[src/rtl/fifo_u_byte_ctrl.sv]
// fifo_u_byte_ctrl: byte-wide sequencer for the 1-bit serial FIFO; FIFO_CTRL_TIMEOUT_EN adds a sticky stall timeout (err)
module fifo_u_byte_ctrl #(
  parameter int DEPTH = 64,
  parameter int CW = 7,
  parameter int TIMEOUT = 255
) (
  input  logic          clk,
  input  logic          reset,
  input  logic [7:0]    wr_data,
  input  logic          wr_valid,
  output logic          wr_ready,
  input  logic          rd_req,
  output logic [7:0]    rd_data,
  output logic          rd_valid,
  output logic          fifo_din,
  output logic          fifo_save,
  output logic          fifo_pop,
  input  logic          fifo_dout,
  input  logic          fifo_full,
  input  logic          fifo_empty,
  input  logic          fifo_busy,
  output logic [CW-1:0] bit_count
`ifdef FIFO_CTRL_TIMEOUT_EN
  ,
  output logic          err
`endif
);
  typedef enum logic [2:0] {IDLE, W_ISSUE, W_WAIT, R_ISSUE, R_WAIT, R_DONE} state_t;
  state_t state;
  logic [7:0] shift, asm_byte;
  logic [2:0] idx;
  logic guard, prio_rd, blocked, w_el, r_el, both, w_win, r_win, exit_wait;
  if (DEPTH < 8 || (2 ** CW) <= DEPTH || TIMEOUT < 1) begin : g_bad_params
    $error("fifo_u_byte_ctrl: illegal DEPTH/CW/TIMEOUT");
  end
  assign w_el = bit_count <= CW'(DEPTH - 8);
  assign r_el = rd_req && bit_count >= CW'(8);
  assign both = w_el && r_el && wr_valid;
  assign w_win = w_el && !blocked && !reset && (!r_el || (wr_valid && !prio_rd));
  assign r_win = r_el && !blocked && !reset && !(w_el && wr_valid && !prio_rd);
  assign wr_ready = state == IDLE && w_win;
  assign exit_wait = !guard && !fifo_busy;
  // pulses are gated by the live flags so none can coincide with busy
  assign fifo_save = state == W_ISSUE && !fifo_busy && !fifo_full;
  assign fifo_pop = state == R_ISSUE && !fifo_busy && !fifo_empty;
  assign fifo_din = fifo_save && shift[0];
  assign rd_valid = state == R_DONE;
`ifdef FIFO_CTRL_TIMEOUT_EN
  localparam int TW = $clog2(TIMEOUT + 1);
  logic [TW-1:0] stall;
  logic moving;
  assign blocked = err;
  assign moving = fifo_save || fifo_pop || ((state == W_WAIT || state == R_WAIT) && exit_wait);
`else
  assign blocked = 1'b0;
`endif
  always_ff @(posedge clk) begin
    if (reset) begin
      state <= IDLE;
      shift <= '0;
      asm_byte <= '0;
      idx <= '0;
      guard <= 1'b0;
      prio_rd <= 1'b0;
      rd_data <= '0;
      bit_count <= '0;
`ifdef FIFO_CTRL_TIMEOUT_EN
      stall <= '0;
      err <= 1'b0;
`endif
    end else begin
      case (state)
        IDLE: begin
          if (both && (w_win || r_win)) prio_rd <= w_win;
          if (wr_valid && wr_ready) begin
            shift <= wr_data;
            idx <= '0;
            state <= W_ISSUE;
          end else if (r_win) begin
            idx <= '0;
            state <= R_ISSUE;
          end
        end
        W_ISSUE: if (fifo_save) begin
          guard <= 1'b1;
          state <= W_WAIT;
        end
        W_WAIT: begin
          guard <= 1'b0;
          if (exit_wait) begin
            shift <= shift >> 1;
            idx <= idx + 3'd1;
            bit_count <= bit_count + CW'(1);
            state <= idx == 3'd7 ? IDLE : W_ISSUE;
          end
        end
        R_ISSUE: if (fifo_pop) begin
          asm_byte[idx] <= fifo_dout;
          guard <= 1'b1;
          state <= R_WAIT;
        end
        R_WAIT: begin
          guard <= 1'b0;
          if (exit_wait) begin
            idx <= idx + 3'd1;
            bit_count <= bit_count - CW'(1);
            if (idx == 3'd7) rd_data <= asm_byte;
            state <= idx == 3'd7 ? R_DONE : R_ISSUE;
          end
        end
        default: state <= IDLE;
      endcase
`ifdef FIFO_CTRL_TIMEOUT_EN
      if (state == IDLE || state == R_DONE || moving) stall <= '0;
      else if (stall == TW'(TIMEOUT - 1)) begin
        stall <= '0;
        err <= 1'b1;
        guard <= 1'b0;
        state <= IDLE;
      end else stall <= stall + TW'(1);
`endif
    end
  end
endmodule

[config.mk]
export PLATFORM = ihp-sg13g2
export DESIGN_NAME = fifo_u_byte_ctrl
export DESIGN_NICKNAME = d
export VERILOG_FILES = /design/src/rtl/fifo_u_byte_ctrl.sv
export SDC_FILE = /design/constraint.sdc
export NUM_CORES = 1
export LEC_CHECK = 0
export BUFFER_PORTS_ARGS = -buffer_cell sg13g2_buf_2
export CORE_ASPECT_RATIO = 1.1
export CORE_MARGIN = 20
export CORE_UTILIZATION = 50
export DETAILED_ROUTE_END_ITERATION = 6
export GPL_TIMING_DRIVEN = 0
export PLACE_DENSITY = 0.69
export SLEW_MARGIN = 20
export SYNTH_ARGS = -nofsm -noshare
export SYNTH_HDL_FRONTEND = slang
export SYNTH_SLANG_ARGS = --single-unit
export TNS_END_PERCENT = 50
[constraint.sdc]
create_clock -name clk -period 2.6 [get_ports clk]
set_input_delay 0 -clock clk [delete_from_list [all_inputs] [get_ports clk]]
set_output_delay 0 -clock clk [all_outputs]
set_load 0.05 [all_outputs]
After elaboration in Yosys (flattened, before gate mapping)
Index checks and enable logic that the tools add are counted.

Register bits after elaboration: 39. Output and inout bits: 20. Word-level logic and storage cells: 97.

Add/sub/neg operators: 3. $lt $le $gt $ge: 4. Equality and inequality tests: 13. Muxes and demuxes: 25. Reductions and logical operators: 44.

Operator list (count): $mux W3 (10); $logic_and A1 B1 Y1 (20); $mux W8 (2); $pmux W8 S2 (1); $pmux W3 S5 (1); $reduce_and A3 Y1 (5); $mux W7 (2); $pmux W7 S2 (1); $eq A3 B3 Y1 const B (3); $bwmux W8 (1); $logic_not A1 Y1 (8); $ne A2 B2 Y1 const B (4); $add A7 B1 Y7 const B (1); $ge A7 B4 Y1 const B (1); $le A7 B6 Y1 const B (1); $sub A7 B1 Y7 const B (1); $eq A3 B2 Y1 const B (2); $pmux W3 S2 (1); $reduce_bool A2 Y1 (3); $reduce_and A5 Y1 (1); $lt A3 B4 Y1 const B (1); $mux W1 (4); $ne A2 B1 Y1 const B (2); $reduce_and A2 Y1 (2); 10 further kinds (11).

Logic depth before layout (Yosys ltp)
Gate-level depths: netlist of the first run.

Depth in word-level cells: 9. Mapped depth: 7. Depth with buffers taken out: 5.

Least setup slack after synthesis of the first run
OpenSTA, ideal clock, no wires.

Path type: register to output. Start: register state[2]. End: output port fifo_din. Data arrival time: 1490 ps. Required time: 2600 ps. Setup slack: 1110 ps. Stages on the path, launching flop included: 5. Path buffers: 1. Path through: dfrbpq_1 buf_8 nand2b_2 nor4_1 and2_1.

Longest elaborated chain between the ends: 4.

Ends and longest elaborated chain: from (decl) (RTL line 29) `state_t state;`; from (signal assigned) (RTL line 94) `state <= idx == 3'd7 ? IDLE : W_ISSUE;`; from (signal assigned) (RTL line 108) `state <= idx == 3'd7 ? R_DONE : R_ISSUE;`; $eq A3 B1 Y1 (RTL line 44) `assign fifo_save = state == W_ISSUE && !fifo_busy && !fifo_full;`; $logic_and A1 B1 Y1 (2 in series) (RTL line 44); net fifo_save (RTL line 16) `output logic fifo_save,`; $logic_and A1 B1 Y1 (RTL line 46) `assign fifo_din = fifo_save && shift[0];`; to (decl) (RTL line 15) `output logic fifo_din,`.

The timed path passes the listed nets, and every way through them passes these cells.

Worst setup path after layout of the first run
Start: input port reset. End: register shift[1].

Longest elaborated chain between the ends: 7.

Ends and longest elaborated chain: from (decl) (RTL line 8) `input logic reset,`; $logic_not A1 Y1 (RTL line 39) `assign w_win = w_el && !blocked && !reset && (!r_el || (wr_valid && !prio_rd));`; $logic_and A1 B1 Y1 (2 in series) (RTL line 39); $logic_and A1 B1 Y1 (RTL line 41) `assign wr_ready = state == IDLE && w_win;`; $logic_and A1 B1 Y1 (RTL line 75) `if (wr_valid && wr_ready) begin`; $ne A2 B1 Y1 (no source line); $reduce_and A3 Y1 (no source line); to (signal assigned) (RTL line 76) `shift <= wr_data;`; to (signal assigned) (RTL line 91) `shift <= shift >> 1;`; to (decl) (RTL line 30) `logic [7:0] shift, asm_byte;`.

Parallel ways exist; a longest one is shown, timed or not. A chain may end at the register's enable or synchronous reset.

==> impl_metrics.csv, run 1 <==
group,metric,value,unit
pwr,vdd_drop_max,3.20,mV
timing,finalSetupTns,0,ns
cells_and_area,drive_gt1_share,15.8,%
timing,max_slew_margin,83.2,%
timing,finalCriticalPeriod,1.50,ns
placed_design,io_buffers,34,
synth,synth.area.top_cells,"dfrbpq_1, mux2_1, a21oi_1",
die,pin_count,36,
global_routing,first_global_vias,2078,
timing,fmax,0.666,GHz
die,tap_cells,0,
synth,yosysUniqueCellTypes,34,
timing,slew_violations,0,
global_routing,grt_start_max_net_pins,9,
clocking,cts_hold_buf,3,
clocking,root_buffer,"buf_4",
worst_setup_path,r2r_slack,1.13,ns
synth,yosysWarningCount,1,
cells_and_area,n_antenna_cell,0,
worst_setup_path,worstSetupEndpointType,"register",
clocking,cts_buffer_depth,2,
placed_design,dp_hpwl,6170,µm
worst_setup_path,reg2reg_from,"state[1]",
clocking,cts.reportedPaths.clkPinSlew,0.04,ns
pwr,leakage,0.194,µW
clocking,cts_tree,"built",
synth,netlist_instances,262,
placed_design,place_congestion,0.481,
cells_and_area,areaGrowthSynthToFinish,20.8,%
worst_setup_path,worstSetupPathType,"primary input to register",
die,start_util,52.8,%
status,status,"complete, no violations",
min_path,hold_end,"shift[6]",
synth,syn_avg_cell_area,15.8,µm²
detailed_routing,first_pass_iters,4,
global_routing,grt.busiest_layer,"Metal2",
min_path,holdPathStages,4,
die,row_count,24,
detailed_routing,avgViaCountPerCell,5.64,
detailed_routing,drc,0,
clocking,cts_resized,0,
cells_and_area,final_cell_mix,"dfrbpq_1, tiehi, buf_2, nand2_1, a21oi_1",
clocking,insertion_delay,0.23,ns
pwr,p_per_area,328,nW/µm²
run,maxCapViolations,0,
synth,yosys.area.top_type,"dfrbpq_1",
global_routing,grt_overflow,0,
worst_setup_path,start_kind,"primary input",
clocking,cts_setup_buffers,0,
global_routing,gr-usage-all-layers,6.64,%
clocking,h-tree-depth,3,
timing,setup_viol,0,
synth,netlist_area,4140,µm²
detailed_routing,drt-total-wl,7890,µm
detailed_routing,avgRoutedWirePerCell,21.9,µm
die,die-area,17200,µm²
worst_setup_path,arrival,1.59,ns
worst_setup_path,r2r_end,"shift[1]",
timing,tightest_slew,0.422,ns
timing,finalHoldViolCount,0,
cells_and_area,fin_nets,377,
global_routing,gr-usage-metal3,10.2,%
min_path,hold_class,"primary input to register",
clocking,clock_sinks,39,
min_path,min_from,"wr_data[6]",
global_routing,grtUsagemetal2,17.3,%
global_routing,grt_use_metal4,0,%
synth,synth_top_area_share,46.1,%
detailed_routing,vias,2029,
timing,skew,0.00456,ns
worst_setup_path,r2r_cells,8,
clocking,cts_made_buffers,9,
synth,ys_seq_area_share,46.1,%
die,die_w,127,µm
worst_setup_path,path_max_fanout,8,
global_routing,grt_pass1_wl,12500,µm
timing,rsz0062_at_grt,"false",
die,dieHeight,135,µm
detailed_routing,postRouteAntennaNets,0,
timing,post-route-period-util,57.7,%
detailed_routing,drtIter0Drc,154,
worst_setup_path,required,2.69,ns
timing,drv_fanout,0,
die,coreArea,7840,µm²
synth,synth-seq-cells,39,
timing,hold_ws,0.0367,ns
global_routing,antenna_found_initial,0,
## layout make-up
cell class	count	area, µm²
Multi-Input combinational cell	199	2030
Fill cell	437	2830
Clock buffer	9	131
Sequential cell	39	1910
Buffer	15	152
Clock inverter	1	5.44
Timing Repair Buffer	50	452
Tie cell	39	283
Inverter	8	45.4
## through the flow
step | instance area, µm² | setup slack (ns) | utilization [%] | instances | total power (µW)
after global routing | 5010 | 0.958 | 63.9 | 360 | 1720
after CTS | 5010 | 1.10 | 63.9 | 360 | 1650
after floorplan | 4420 | 1.11 | - | 300 | 1260
after detailed placement | 4820 | 1.18 | 61.5 | 347 | 1380
final | 5010 | 1.10 | 63.9 | 360 | 1640
after global placement | 4730 | 1.29 | 60.3 | 334 | 1360
## Yosys cell counts, drive strengths merged
cell type,n
o21ai,13
nor2b,5
nand2b,4
or3,4
nand4,3
mux2,16
nor3,25
a21o,1
nand3b,2
nand3,17
and2,8
nor2,19
xnor2,3
tiehi,1
xor2,3
a21oi,28
nor4,5
a221oi,2
inv,8
nand2,30
and4,1
or2,2
buf,15
dfrbpq,39
and3,4
a22oi,4
## cells by family after synthesis
kind of cell | after synthesis | share of synthesized area, %
simple gates | 129 | 28.8
compound gates | 48 | 11.0
flops | 39 | 46.1
buf+inv | 23 | 4.77
mux | 16 | 7.01
xor+xnor | 6 | 2.10
other cells | 1 | 0.175
## worst max-delay path: stages
cell,delay [ns]
dlygate4sd3_1,0.36
buf_2,0.08
buf_1,0.14
inv_2,0.07
buf_1,0.20
nand3b_1,0.20
nor3_2,0.14
buf_1,0.19
nor3_1,0.09
nor3_1,0.13
## per-layer routing
layer | wire length (µm) | part of all wire (%) | up-vias
Metal5 | 3 | 0.038 | -
Metal4 | 253 | 3.2 | 2
Metal3 | 3480 | 44 | 51
Metal2 | 4160 | 53 | 867
Metal1 | - | - | 1109
## worst max path at each step
stage            startpoint       end  slack (ns)  depth (start not counted)
6_report              reset  shift[1]        1.10                         10
5_1_grt               reset  shift[3]        0.96                         10
3_5_place_dp       state[1]  shift[1]        1.18                          8
2_1_floorplan      state[2]  fifo_din        1.11                          4
4_1_cts               reset  shift[1]        1.10                         10
3_3_place_gp   bit_count[3]  state[2]        1.29                          5
## where the power goes
group / internal (µW) / total [µW] / switching, µW
logic: 183 / 450 / 266
clock network: 128 / 268 / 140
registers: 899 / 925 / 26.5
total: 1210 / 1640 / 433
## state kept, by name (all words and copies together) (netlist names)
| signal | flops |
|---|---|
| idx | 3 |
| asm_byte | 8 |
| state | 3 |
| shift | 8 |
| bit_count | 7 |
| prio_rd | 1 |
| guard | 1 |
| rd_data | 8 |
No activity file was read; power rests on OpenSTA's default activity.
==> inputs of run 2 (changes only) <==
Clock period 2.6 ns to 1.5 ns, I/O delays scaled along.
==> run 2 against run 1 <==
  * Hold slack worse by 0.014 ns
  * Sequential share of layout area is 0.29 points lower
  * Wire length is 0.71% higher
  * Global-route usage hardly changed
  * Critical path type is now register to output port
  * Largest power group unchanged
  * Highest routed layer is now Metal4
==> impl_metrics.csv, run 2 (synthesis results as in run 1) <==
group,metric,value,unit
worst_setup_path,arrival,1.41,ns
pwr,p_per_area,570,nW/µm²
global_routing,gr-usage-all-layers,6.67,%
min_path,hold_end,"guard",
timing,post-route-period-util,93.7,%
timing,rsz0062_at_grt,"false",
timing,hold_ws,0.0226,ns
placed_design,placed_cells,347,
timing,setup_viol,0,
die,pin_count,36,
die,tap_cells,0,
timing,drv_fanout,0,
pwr,leakage,0.193,µW
clocking,h-tree-depth,3,
min_path,hold_class,"primary input to register",
clocking,cts_buffer_depth,2,
die,dieHeight,135,µm
die,row_count,24,
timing,max_slew_margin,88.4,%
die,coreArea,7840,µm²
clocking,cts_tree,"built",
pwr,vdd_drop_max,5.57,mV
cells_and_area,fin_nets,379,
cells_and_area,drive_gt1_share,17.1,%
die,start_util,52.8,%
clocking,clock_sinks,39,
die,die_w,127,µm
detailed_routing,avgViaCountPerCell,5.63,
cells_and_area,n_antenna_cell,0,
cells_and_area,fillers,434,
detailed_routing,postRouteAntennaNets,0,
clocking,root_buffer,"buf_4",
timing,finalCriticalPeriod,1.41,ns
timing,skew,0.00590,ns
global_routing,grt_overflow,0,
timing,finalHoldViolCount,0,
timing,fmax,0.711,GHz
detailed_routing,wl_metal3,3530,µm
clocking,cts.reportedPaths.clkPinSlew,0.05,ns
global_routing,grt_start_max_net_pins,9,
worst_setup_path,r2r_cells,7,
die,die-area,17200,µm²
detailed_routing,drt-total-wl,7950,µm
cells_and_area,final_cell_mix,"buf_2, dfrbpq_1, tiehi, nand2_1, a21oi_1",
min_path,holdPathStages,4,
detailed_routing,metal2_length,4250,µm
worst_setup_path,r2r_end,"asm_byte[3]",
cells_and_area,areaGrowthSynthToFinish,21.8,%
worst_setup_path,path_max_fanout,8,
status,status,"complete, no violations",
detailed_routing,routed-wl-metal4,168,µm
detailed_routing,drtIter0Drc,152,
cells_and_area,reg_top3,"asm_byte (8), rd_data (8), shift (8)",
worst_setup_path,worstSetupEndpointType,"output port",
detailed_routing,avgRoutedWirePerCell,22.0,µm
clocking,insertion_delay,0.23,ns
global_routing,first_global_vias,2081,
worst_setup_path,start_kind,"register",
placed_design,place_congestion,0.481,
worst_setup_path,worstSetupPathType,"register to output port",
clocking,cts_made_buffers,9,
detailed_routing,drc,0,
timing,finalSetupTns,0,ns
min_path,min_from,"fifo_full",
global_routing,antenna_found_initial,0,
worst_setup_path,r2r_slack,0.10,ns
detailed_routing,vias,2038,
worst_setup_path,required,1.50,ns
run,maxCapViolations,0,
detailed_routing,first_pass_iters,4,
cells_and_area,layoutNonFillerInstCount,362,
placed_design,io_buffers,34,
timing,slew_violations,0,
placed_design,dp_hpwl,6170,µm
global_routing,grt_pass1_wl,12600,µm
worst_setup_path,reg2reg_from,"state[0]",
timing,tightest_slew,0.291,ns
## run 2: stage by stage
| stage | setup slack (ns) | total power [µW] | utilization [%] | instance area (µm²) |
|---|---|---|---|---|
| 2_1_floorplan | 0.0105 | 2190 | - | 4420 |
| 3_3_place_gp | 0.187 | 2350 | 60.3 | 4730 |
| 3_5_place_dp | 0.0768 | 2380 | 61.5 | 4820 |
| 4_1_cts | 0.00348 | 2850 | 63.9 | 5010 |
| 5_1_grt | 0.00451 | 3010 | 64.4 | 5040 |
| 6_report | 0.0938 | 2870 | 64.4 | 5040 |
## run 2: area by class of cell
| cell class | count | area, µm² | share of cell area (%) |
|---|---|---|---|
| Tie cell | 39 | 283 | 5.61 |
| Buffer | 15 | 152 | 3.02 |
| Clock buffer | 9 | 131 | 2.59 |
| Sequential cell | 39 | 1910 | 37.9 |
| Timing Repair Buffer | 52 | 472 | 9.35 |
| Multi-Input combinational cell | 199 | 2040 | 40.5 |
| Inverter | 8 | 45.4 | 0.899 |
| Clock inverter | 1 | 5.44 | 0.108 |
## run 2: power breakdown
part | internal (µW) | total (µW) | switching (µW)
registers | 1560 | 1600 | 46.8
logic | 331 | 803 | 472
clock network | 222 | 466 | 244
total | 2110 | 2870 | 763
## run 2: how the worst max path moves through the flow
stage / startpoint / to / slack, ns / depth (start not counted)
3_5_place_dp: state[1] / shift[1] / 0.08 / 8
4_1_cts: state[2] / fifo_din / 0.003 / 6
6_report: state[0] / wr_ready / 0.09 / 7
3_3_place_gp: bit_count[3] / state[2] / 0.19 / 5
2_1_floorplan: state[2] / fifo_din / 0.01 / 4
5_1_grt: state[0] / shift[3] / 0.005 / 8
## run 2: critical path: stages, from the launching register on
cell and delay [ns]:
dfrbpq_1 0.19, buf_8 0.07, buf_1 0.17, nor3_2 0.17, nand3b_1 0.18, buf_1 0.11
nor3_1 0.11, buf_2 0.18
## run 2: timing repair
action                                 4_1_cts  5_1_grt
setup endpoints to repair                    0       12
setup buffers                                0        2
gates resized for setup                      0        5
endpoints found under the hold margin        3        0
hold buffers                                 3        0
## run 2: per-layer routing
metal	vias up	GRT usage, %	share of wire (%)
Metal5	-	0	0
Metal4	0	0	2.1
Metal3	45	10.2	44
Metal2	883	17.4	53
Metal1	1110	-	-
==> inputs of run 3 (changes only) <==
==> constraint.sdc (replaced) <==
create_clock -name clk -period 1.5 [get_ports clk]
set_input_delay 0.15 -clock clk [delete_from_list [all_inputs] [get_ports clk]]
set_output_delay 0.15 -clock clk [all_outputs]
set_load 0.05 [all_outputs]
==> run 3 against run 2 <==
  * Non-clock buffer count decreased by 4
  * Final cell count decreased by 1.1%
  * Clock skew decreased by 0.0026 ns
  * Largest cell class unchanged
==> impl_metrics.csv, run 3 (synthesis results as in run 1) <==
group,metric,value,unit
clocking,cts_tree,"built",
clocking,root_buffer,"buf_4",
worst_setup_path,cp_slowest_stage_delay,0.19,ns
cells_and_area,fin_nets,375,
clocking,clock_sinks,39,
clocking,cts_hold_buf,0,
cells_and_area,layoutNonFillerInstCount,358,
timing,tightest_slew,0.432,ns
die,row_count,24,
worst_setup_path,crit_slowest_cell,"dfrbpq_1",
timing,slew_violations,0,
pwr,clkPwrFrac,15.9,%
worst_setup_path,crit_buf_inv,5,
clocking,cts_buffer_depth,2,
timing,max_slew_margin,82.8,%
pwr,switching_power,743,µW
min_path,hold_class,"primary input to register",
clocking,h-tree-depth,3,
clocking,cts.reportedPaths.clkPinSlew,0.04,ns
status,status,"complete, no violations",
worst_setup_path,r2r_cells,8,
die,pin_count,36,
clocking,cts_made_buffers,9,
timing,finalHoldViolCount,0,
pwr,leakage,0.201,µW
global_routing,first_global_vias,2056,
pwr,internal_power,2120,µW
die,tap_cells,0,
global_routing,grt_overflow,0,
worst_setup_path,critPathLaunch,"state[2]",
pwr,p_comb_share,28.1,%
die,dieHeight,135,µm
detailed_routing,drt-total-wl,7770,µm
cells_and_area,reg_top3,"asm_byte (8), rd_data (8), shift (8)",
die,coreArea,7840,µm²
global_routing,grt_start_max_net_pins,9,
timing,post-route-period-util,93.3,%
pwr,vdd_drop_max,6.69,mV
timing,drv_fanout,0,
detailed_routing,avgViaCountPerCell,5.57,
detailed_routing,vias,1994,
cells_and_area,areaGrowthSynthToFinish,20.7,%
worst_setup_path,worstSetupEndpointType,"register",
worst_setup_path,cp_top_family,"buffers and inverters",
worst_setup_path,cp_common_cell,"buf_1",
worst_setup_path,arrival,1.49,ns
die,start_util,52.8,%
pwr,p_per_area,572,nW/µm²
worst_setup_path,r2r_slack,0.10,ns
worst_setup_path,required,1.59,ns
die,die_w,127,µm
detailed_routing,drc,0,
timing,rsz0062_at_grt,"false",
placed_design,placed_cells,347,
timing,setup_viol,0,
global_routing,grt_pass1_wl,12400,µm
placed_design,dp_hpwl,6110,µm
global_routing,gr-usage-all-layers,6.61,%
worst_setup_path,start_kind,"register",
placed_design,place_congestion,0.476,
pwr,p_sw_share,26.0,%
run,maxCapViolations,0,
detailed_routing,first_pass_iters,4,
cells_and_area,drive_gt1_share,17.3,%
die,die-area,17200,µm²
cells_and_area,final_cell_mix,"dfrbpq_1, tiehi, buf_2, nand2_1, a21oi_1",
timing,finalCriticalPeriod,1.40,ns
pwr,p_seq_share,56.1,%
detailed_routing,drtIter0Drc,123,
worst_setup_path,reg2reg_from,"state[2]",
worst_setup_path,worstSetupPathType,"register to register",
clocking,insertion_delay,0.23,ns
worst_setup_path,crit_chain,"buf_8 > buf_1 > buf_1 > buf_1 > and4_1 > buf_1 > nand2_1 > a21oi_1",
worst_setup_path,path_max_fanout,8,
placed_design,io_buffers,34,
detailed_routing,postRouteAntennaNets,0,
timing,finalSetupTns,0,ns
worst_setup_path,r2r_end,"rd_data[6]",
timing,skew,0.00334,ns
min_path,hold_end,"shift[7]",
min_path,min_from,"wr_data[7]",
detailed_routing,avgRoutedWirePerCell,21.7,µm
min_path,holdPathStages,3,
timing,fmax,0.715,GHz
cells_and_area,n_antenna_cell,0,
global_routing,antenna_found_initial,0,
==> run 3: cell count changes in the layout (fill, tap and decap cells not counted), sizes merged <==
| cell | before | now |
|---|---|---|
| buf | 73 | 72 |
| dlygate4sd3 | 3 | 0 |
==> run 3: routing by layer <==
metal | wire length [µm] | up-vias | GRT usage [%] | part of all wire (%)
Metal5 | 0 | - | 0 | 0
Metal1 | - | 1104 | - | -
Metal3 | 3380 | 37 | 10.3 | 43
Metal4 | 256 | 0 | 0 | 3.3
Metal2 | 4130 | 853 | 17.1 | 53
==> run 3: final cells by class <==
cell class | instances | area [µm²]
clock inverters | 1 | 5.44
fillers | 414 | 2840
multi-input cells | 199 | 2040
inverters | 8 | 45.4
flip-flops and latches | 39 | 1910
clock buffers | 9 | 131
tie cells | 39 | 283
plain buffers | 15 | 152
repair buffers | 48 | 426
==> run 3: how the worst max path moves through the flow <==
| stage | end | slack [ns] | cells after the start |
|---|---|---|---|
| finish | rd_data[6] | 0.10 | 8 |
| global route | rd_data[6] | 0.001 | 8 |
| CTS | wr_ready | 0.01 | 6 |
| detailed placement | shift[3] | 0.004 | 9 |
| global placement | state[2] | 0.22 | 5 |
| floorplan | wr_ready | 0.16 | 4 |
==> run 3: worst min-delay path: stages <==
cell and delay (ns):
buf_2 0.06, nand3_1 0.04, o21ai_1 0.04
==> run 3: per-stage QoR <==
stage	utilization, %	cell area, µm²	power (µW)	hold slack, ns	worst slack [ns]
after floorplan	-	4430	2190	0.249	0.157
after global placement	60.4	4740	2350	0.281	0.216
after detailed placement	61.6	4830	2390	0.286	0.00410
after CTS	63.4	4970	2850	0.0824	0.0101
after global routing	63.8	5000	3000	0.0728	0.00142
final	63.8	5000	2860	0.0912	0.101
==> run 3: what timing repair did <==
action | CTS | global route
setup buffers | 0 | 1
resized for setup | 0 | 6
endpoints found under the setup margin | 0 | 12
==> run 3: power by group through the flow <==
stage / registers, µW / clock network (µW) / logic [µW]
3_5_place_dp: 1620 / 0 / 769
2_1_floorplan: 1620 / 0 / 569
6_report: 1600 / 454 / 803
4_1_cts: 1600 / 473 / 772
3_3_place_gp: 1620 / 0 / 731
5_1_grt: 1610 / 511 / 878
